<file path="config.mk">
export PLATFORM = ihp-sg13g2
export DESIGN_NAME = mac_dot_seq
export DESIGN_NICKNAME = d
export VERILOG_FILES = /design/src/rtl/mac_dot_seq.sv
export SDC_FILE = /design/constraint.sdc
export NUM_CORES = 2
export LEC_CHECK = 0
export BUFFER_PORTS_ARGS = -buffer_cell sg13g2_buf_4
export CAP_MARGIN = 0
export CORE_MARGIN = 20
export CORE_UTILIZATION = 30
export DETAILED_ROUTE_END_ITERATION = 6
export GPL_ROUTABILITY_DRIVEN = 0
export RECOVER_POWER = 50
export SLEW_MARGIN = 40
export SYNTH_ARGS = -nofsm -noshare
export SYNTH_HDL_FRONTEND = slang
export SYNTH_SLANG_ARGS = --single-unit
</file>
<file path="constraint.sdc">
create_clock -name clk -period 8.1 [get_ports clk]
set_input_delay 1.62 -clock clk [delete_from_list [all_inputs] [get_ports clk]]
set_output_delay 1.62 -clock clk [all_outputs]
set_load 0.01 [all_outputs]
</file>
<file path="src/rtl/mac_dot_seq.sv">
// Dot-product sequencer driving one 18x18 multiply-add/sub accumulator.
// Define MAC_SEQ_OVF_EN to add the res_ovf range check on the result.
module mac_dot_seq #(
  parameter int LEN_W = 8,
  parameter int OUT_W = 48
) (
  input  logic             clk,
  input  logic             rst_n,
  input  logic             cmd_valid,
  output logic             cmd_ready,
  input  logic [LEN_W-1:0] cmd_len,
  input  logic [53:0]      cmd_bias,
  input  logic             cmd_signed,
  input  logic             cmd_sub,
  input  logic             op_valid,
  output logic             op_ready,
  input  logic [17:0]      op_a,
  input  logic [17:0]      op_b,
  output logic             res_valid,
  input  logic             res_ready,
  output logic [53:0]      res_data,
  output logic             busy
`ifdef MAC_SEQ_OVF_EN
  ,
  output logic             res_ovf
`endif
);

  if (OUT_W < 2 || OUT_W > 53) begin : g_bad_outw
    $error("mac_dot_seq: OUT_W must be in 2..53");
  end

  typedef enum logic [1:0] {
    S_IDLE,
    S_BIAS,
    S_RUN,
    S_DONE
  } state_e;

  state_e state_q, state_d;
  logic [LEN_W-1:0] cnt_q, cnt_d;
  logic first_q, first_d;
  logic [53:0] bias_q, bias_d;
  logic sgn_q, sgn_d;
  logic sub_q, sub_d;
  logic [53:0] z_q, z_d;

  logic step, loadc;
  logic [17:0] mul_a, mul_b;
  logic cmd_rdy_c, op_rdy_c, res_vld_c;

  always_comb begin
    state_d   = state_q;
    cnt_d     = cnt_q;
    first_d   = first_q;
    bias_d    = bias_q;
    sgn_d     = sgn_q;
    sub_d     = sub_q;
    step      = 1'b0;
    loadc     = 1'b0;
    mul_a     = '0;
    mul_b     = '0;
    cmd_rdy_c = 1'b0;
    op_rdy_c  = 1'b0;
    res_vld_c = 1'b0;
    unique case (state_q)
      S_IDLE: begin
        cmd_rdy_c = 1'b1;
        if (cmd_valid) begin
          cnt_d   = cmd_len;
          first_d = 1'b1;
          bias_d  = cmd_bias;
          sgn_d   = cmd_signed;
          sub_d   = cmd_sub;
          state_d = (cmd_len == '0) ? S_BIAS : S_RUN;
        end
      end
      S_BIAS: begin
        step    = 1'b1;
        loadc   = 1'b1;
        state_d = S_DONE;
      end
      S_RUN: begin
        op_rdy_c = 1'b1;
        if (op_valid) begin
          step    = 1'b1;
          loadc   = first_q;
          mul_a   = op_a;
          mul_b   = op_b;
          first_d = 1'b0;
          cnt_d   = cnt_q - LEN_W'(1);
          if (cnt_q == LEN_W'(1)) state_d = S_DONE;
        end
      end
      S_DONE: begin
        res_vld_c = 1'b1;
        if (res_ready) state_d = S_IDLE;
      end
      default: state_d = S_IDLE;
    endcase
  end

  // Accumulator: Z <= (LOADC ? C : Z) +/- ext(A*B), wrapping at 54 bits
  logic signed [35:0] prod_s;
  logic [35:0] prod_u;
  logic [53:0] prod_x, acc_base;

  assign prod_s = $signed({{18{mul_a[17]}}, mul_a})
                * $signed({{18{mul_b[17]}}, mul_b});
  assign prod_u = {18'b0, mul_a} * {18'b0, mul_b};
  assign prod_x = sgn_q ? {{18{prod_s[35]}}, prod_s}
                        : {18'b0, prod_u};
  assign acc_base = loadc ? bias_q : z_q;

  always_comb begin
    z_d = z_q;
    if (step) z_d = sub_q ? acc_base - prod_x : acc_base + prod_x;
  end

  always_ff @(posedge clk) begin
    if (!rst_n) begin
      state_q <= S_IDLE;
      cnt_q   <= '0;
      first_q <= 1'b0;
      bias_q  <= '0;
      sgn_q   <= 1'b0;
      sub_q   <= 1'b0;
      z_q     <= '0;
    end else begin
      state_q <= state_d;
      cnt_q   <= cnt_d;
      first_q <= first_d;
      bias_q  <= bias_d;
      sgn_q   <= sgn_d;
      sub_q   <= sub_d;
      z_q     <= z_d;
    end
  end

  assign cmd_ready = rst_n & cmd_rdy_c;
  assign op_ready  = rst_n & op_rdy_c;
  assign res_valid = rst_n & res_vld_c;
  assign busy      = rst_n & (state_q != S_IDLE);
  assign res_data  = z_q;

`ifdef MAC_SEQ_OVF_EN
  // Upper bits must be pure sign extension (signed) or zero (unsigned)
  logic fits;
  always_comb begin
    if (sgn_q) fits = (&z_q[53:OUT_W-1]) | ~(|z_q[53:OUT_W-1]);
    else       fits = ~(|z_q[53:OUT_W]);
  end
  assign res_ovf = res_valid & ~fits;
`endif

endmodule

</file>
### Word-level counts from Yosys, hierarchy flattened

Cells that the tools add are included.

| word-level totals | value |
|---|---|
| bits in writable memories | 0 |
| output and inout bits | 58 |
| bits in latches | 0 |
| ROM bits | 0 |
| flip-flop bits (word level) | 121 |
| memories | 0 |

| cells by class | value |
|---|---|
| add/subtract/negate cells | 3 |
| multipliers | 2 |
| magnitude comparators | 0 |
| shifts and indexed selects | 0 |
| reductions and logical operators | 7 |
| bitwise gates (word level) | 4 |
| muxes and demuxes | 26 |
| div/mod/pow operators | 0 |
| equality and inequality tests | 8 |

Operators with widths:

| operator | count |
|---|---|
| $mux 54 | 3 |
| $mul 18x18->36 | 2 |
| $mux 18 | 4 |
| $add 54x54->54 | 1 |
| $sub 54x54->54 | 1 |
| $mux 8 | 2 |
| $pmux 8 s2 | 1 |
| $mux 2 | 5 |
| $eq 8x1->1 const B | 1 |
| $logic_not 8->1 | 1 |
| $ne 2x2->1 const B | 4 |
| $pmux 2 s4 | 1 |
| $sub 8x1->8 const B | 1 |
| $mux 1 | 7 |
| $pmux 1 s2 | 3 |
| $and 1x1->1 | 4 |
| $eq 2x2->1 const B | 2 |
| $reduce_and 4->1 | 1 |
| $reduce_bool 2->1 | 2 |
| $reduce_and 3->1 | 1 |
| $eq 2x1->1 const B | 1 |
| $logic_not 2->1 | 1 |
| $reduce_and 2->1 | 1 |

### Depth between registers and ports, before layout

| depth | value |
|---|---|
| depth after elaboration | 6 |
| mapped depth | 58 |
| mapped depth without buffers | 38 |

### Worst setup path after synthesis

OpenSTA, ideal clock, no wires.

| path | value |
|---|---|
| path type | input-to-reg |
| start point | input port op_valid |
| end point | register z_q[53] (netlist: res_data[53]) |
| path buffers | 10 |
| data arrival time | 7.498 ns |
| stages | 48 |
| setup slack | 0.476 ns |
| cells stage by stage | buf_8 buf_16 buf_8 nand3_1 xnor2_1 mux2_1 nand3_1 a21o_2 buf_4 xnor2_1 xor2_1 xnor2_1 xnor2_1 xnor2_1 xnor2_1 xor2_1 nand4_1 and4_1 [... 12 more ...] or2_1 a21o_1 a21oi_2 a221oi_1 o21ai_1 a22oi_1 o21ai_1 a21o_1 a221oi_1 o21ai_1 a21o_1 buf_4 a21o_1 buf_4 a21oi_1 mux2_1 mux2_1 a21oi_1 |

| on the way | value |
|---|---|
| longest elaborated chain between the ends | 6 |
| elaborated cells on any way between the ends | 15 |

Ends and longest elaborated chain:

| element | line | RTL |
|---|---|---|
| start: declaration | 15 | `input logic op_valid,` |
| $mux 18 | 85 | `if (op_valid) begin` |
| $mux 18 | 66 | `unique case (state_q)` |
| $mul 18x18->36, on equally long branches | 110, 109 |  |
| $mux 54 | 111 | `assign prod_x = sgn_q ? {{18{prod_s[35]}}, prod_s}` |
| $add 54x54->54 / $sub 54x54->54 (equally long branches) | 117 | `if (step) z_d = sub_q ? acc_base - prod_x : acc_base + prod_x;` |
| $mux 54 | 117 |  |
| end signal: assignment | 136 | `z_q <= z_d;` |
| end: declaration | 46 | `logic [53:0] z_q, z_d;` |

Several ways; a longest one is shown, not always the timed one.
A chain may end at the register's enable or synchronous reset.

### Final worst setup path

Same ends and word-level chain as after synthesis.

==> summary.md <==
| Metric | Value |
|---|---|
| Port Buffer Count | `162` |
| DR vias/cell | `6.48` |
| Syn avg cell area | `10.7 µm²` |
| Rows | `~130` |
| Placed cell count | `7006` |
| Pre-antenna DRT Iters | `5` |
| VDD IR max | `0.00268 V` |
| Tap cells | `0` |
| Worst path most repeated cell | `buf_1` |
| CTS Sinks | `121` |
| Setup Skew | `0.0199 ns` |
| Nets | `7339` |
| Layout fillers | `15500` |
| Post-DRT Antenna Nets | `0` |
| DP Worst Slack | `-0.658 ns` |
| CTS tree | `done` |
| Hold_buf cts | `0` |
| Status | `finished with violations` |
| Power per Cell Area | `62.1 nW/µm²` |
| Critical path arrival | `8.05 ns` |
| Period utilization | `97.2%` |
| Die ar. | `270000 µm²` |
| Ports | `163` |
| Hold_sp | `bias_q[20]` |
| Vias in the first global route | `between 40000 and 50000` |
| Final Total Pwr | `4820 µW` |
| Share of cells above drive strength 1 | `6.41%` |
| Lkg Pwr | `9.72 µW` |
| Final Worst Setup Slack | `around 0.23 ns` |
| Crit start category | `input pin` |
| Root Buffer | `buf_16` |
| Post-synthesis sequential area ratio | `8.58%` |
| # diodes | `0` |
| Unique masters post-synth | `40` |
| Worst Setup End Kind | `flip-flop` |
| Total Wirelength | `199000 µm` |
| Pin count of the biggest net entering global routing | `17` |
| R2R depth | `52` |
| # setup viols final | `0` |
| Post-layout util | `between 30% and 40%` |
| GRT Util Overall | `around 8.9%` |
| CTS Buf Count | `49` |
| DR WL/cell | `27.4 µm` |
| Crit Reg-Reg Startpoint | `state_q[1]` |
| Grt total ovfl | `0` |
| Max-fanout violation count | `1` |
| Multi-input combinational cell area | `55500 µm²` |
| Initial core utilization | `30.3%` |
| Final HPWL DP | `169000 µm` |
| Initial drt markers | `3100` |
| H-tree lvl count | `5` |
| Max-cap violation count | `0` |
| Layout Cells excl Fill | `7239` |
| R2R Setup Slk | `0.70 ns` |
| WHS | `0.295 ns` |
| Max_slew headroom | `72.4%` |
| Crit-path slowest cell | `and4_2` |
| Post-Syn Instances | `6473` |
| Fmax | `127 MHz` |
| Synth Register Bits | `between 100 and 150` |
| Die height | `roughly 520 µm` |
| Vias | `46900` |
| Hold Path Class | `flip-flop to flip-flop` |
| Failing checks | `max-fanout violations` |
| Fin. max-slew vios | `0` |
| Top FF cell, synth | `dfrbpq_1` |
| Fin crit period | `7.87 ns` |
| Core area | `roughly 230000 µm²` |
| Worst Path Required | `8.28 ns` |
| Fin. Hold Viols | `0` |
| WHS Path Cells | `2` |
| Worst skew pair latency | `roughly 0.3 ns` |
| Post-Synthesis Cell Area | `69100 µm²` |
| First-pass GRT wire length | `292000 µm` |
| CTS max path bufs | `3` |
| Drt drc | `0` |
| Die X | `520 µm` |
| Worst-Margin Slew | `slightly below 0.7 ns` |
| Hold path endpoint | `bias_q[20]` |
| Kind of critical path | `input pin to flip-flop` |
| Sequential cell area | `5930 µm²` |
| Crit-path max FO | `8` |
| Antenna violations before repair | `1` |
| Reg-to-reg critical path endpoint | `res_data[53]` |
| Worst-path clk slew | `0.02 ns` |
| Crit-path max cell delay | `0.27 ns` |
| Area growth syn-to-layout | `12.2%` |
| Yosys Warn Count | `1` |
cell usage in the layout, fill, tap and decap left out, types with 64 or more instances in the layout:
master | netlist | final
a22oi_1 | 133 | 133
o21ai_1 | 572 | 572
nand2_1 | 782 | 767
inv_1 | 147 | 154
buf_2 | 152 | 140
buf_1 | 619 | 1127
xor2_1 | 265 | 265
nand4_1 | 132 | 132
nor2_1 | 559 | 550
a21oi_1 | 532 | 520
nand2b_1 | 138 | 138
nor3_1 | 175 | 157
or2_1 | 120 | 120
tiehi | 1 | 121
xnor2_1 | 654 | 654
buf_4 | 47 | 133
a21o_1 | 220 | 217
nand3_1 | 348 | 348
a221oi_1 | 102 | 102
mux2_1 | 107 | 105
and2_1 | 150 | 146
dfrbpq_1 | 121 | 121
nor2b_1 | 65 | 64
layout make-up:
cell class	count	share of cell area, %
Clock inverter	7	0.0491
Multi-Input combinational cell	5354	71.6
Sequential cell	121	7.64
Timing Repair Buffer	1439	15.7
Tie cell	121	1.13
Clock buffer	49	2.87
Inverter	148	1.04
worst max path at each step:
stage	start	to	slack [ns]	cells past startpoint
global route	op_valid	res_data[51]	-0.10	51
global placement	op_valid	res_data[51]	-0.57	46
CTS	op_valid	res_data[51]	0.01	48
finish	op_valid	res_data[53]	0.23	50
floorplan	op_valid	res_data[53]	0.48	48
detailed placement	op_valid	res_data[51]	-0.66	46
cells in the mapped netlist, types with 43 or more instances:
master	instances	share of area [%]
buf_2	152	2.0
nor4_1	75	1.2
inv_1	147	1.2
a221oi_1	102	2.1
nand3_1	348	4.6
nor3_1	175	2.3
buf_1	619	6.5
and2_1	150	2.0
o21ai_1	572	7.5
dfrbpq_1	121	8.6
nor2_1	559	5.9
or2_1	120	1.6
a21oi_1	532	7.0
a22oi_1	133	2.1
a21o_1	220	4.0
nand2_1	782	8.2
nor2b_1	65	0.85
mux2_1	107	2.8
xnor2_1	654	14
xor2_1	265	5.6
or3_1	43	0.79
nand2b_1	138	1.8
and3_1	60	1.1
nand4_1	132	2.1
buf_4	47	0.99
stage by stage:
| step | area (µm²) | TNS, ns |
|---|---|---|
| after floorplan | 70000 | 0 |
| after global placement | 73600 | -9.03 |
| after detailed placement | 73600 | -10.48 |
| after CTS | 75900 | 0 |
| after global routing | 77600 | -0.799 |
| final | 77600 | 0 |
per-layer routing:
| metal | up-vias | global-route usage (%) | part of all wire [%] | wire (µm) |
|---|---|---|---|---|
| Metal1 | 23300 | - | - | - |
| Metal2 | 21500 | 19.5 | 44 | 87500 |
| Metal3 | 2066 | 15.9 | 48 | 95800 |
| Metal4 | 61 | 0.491 | 7.3 | 14600 |
| Metal5 | - | 0.0434 | 0.40 | 804 |
what timing repair did:
action                     in CTS  in global routing
setup endpoints to repair      18                 19
setup buffers                   7                170
pin swaps                       5                187
gates resized for setup         1                116
report_power, final:
group,internal [µW],total (µW),switching (µW)
clock network,877,1180,297
registers,921,962,40.5
logic,1140,2670,1540
total,2940,4820,1870
registers in the layout, summed over array words and instances (netlist names):
signal    count
state_q       2
sgn_q         1
bias_q       54
res_data     54
first_q       1
sub_q         1
cnt_q         8
cell families (layout without fill, tap and decap cells):
family,count (synthesis),in the layout,share of synthesized area [%]
simple gates,2758,2758,34.5
compound gates,1570,1570,23.0
buf+inv,997,1643,11.8
xor+xnor,919,919,19.3
flops,121,121,8.58
mux,107,107,2.81
other cells,1,121,0.0105
worst max-delay path, delay by kind of cell:
kind                   cells  cell delay [ns]
AND/OR/NAND/NOR           20             2.38
AO/OA/AOI/OAI             11             1.65
buffers and inverters     14             1.61
multiplexers               4             0.64
XOR/XNOR                   1             0.14
Note: power is estimated with default switching activity, not from simulation.
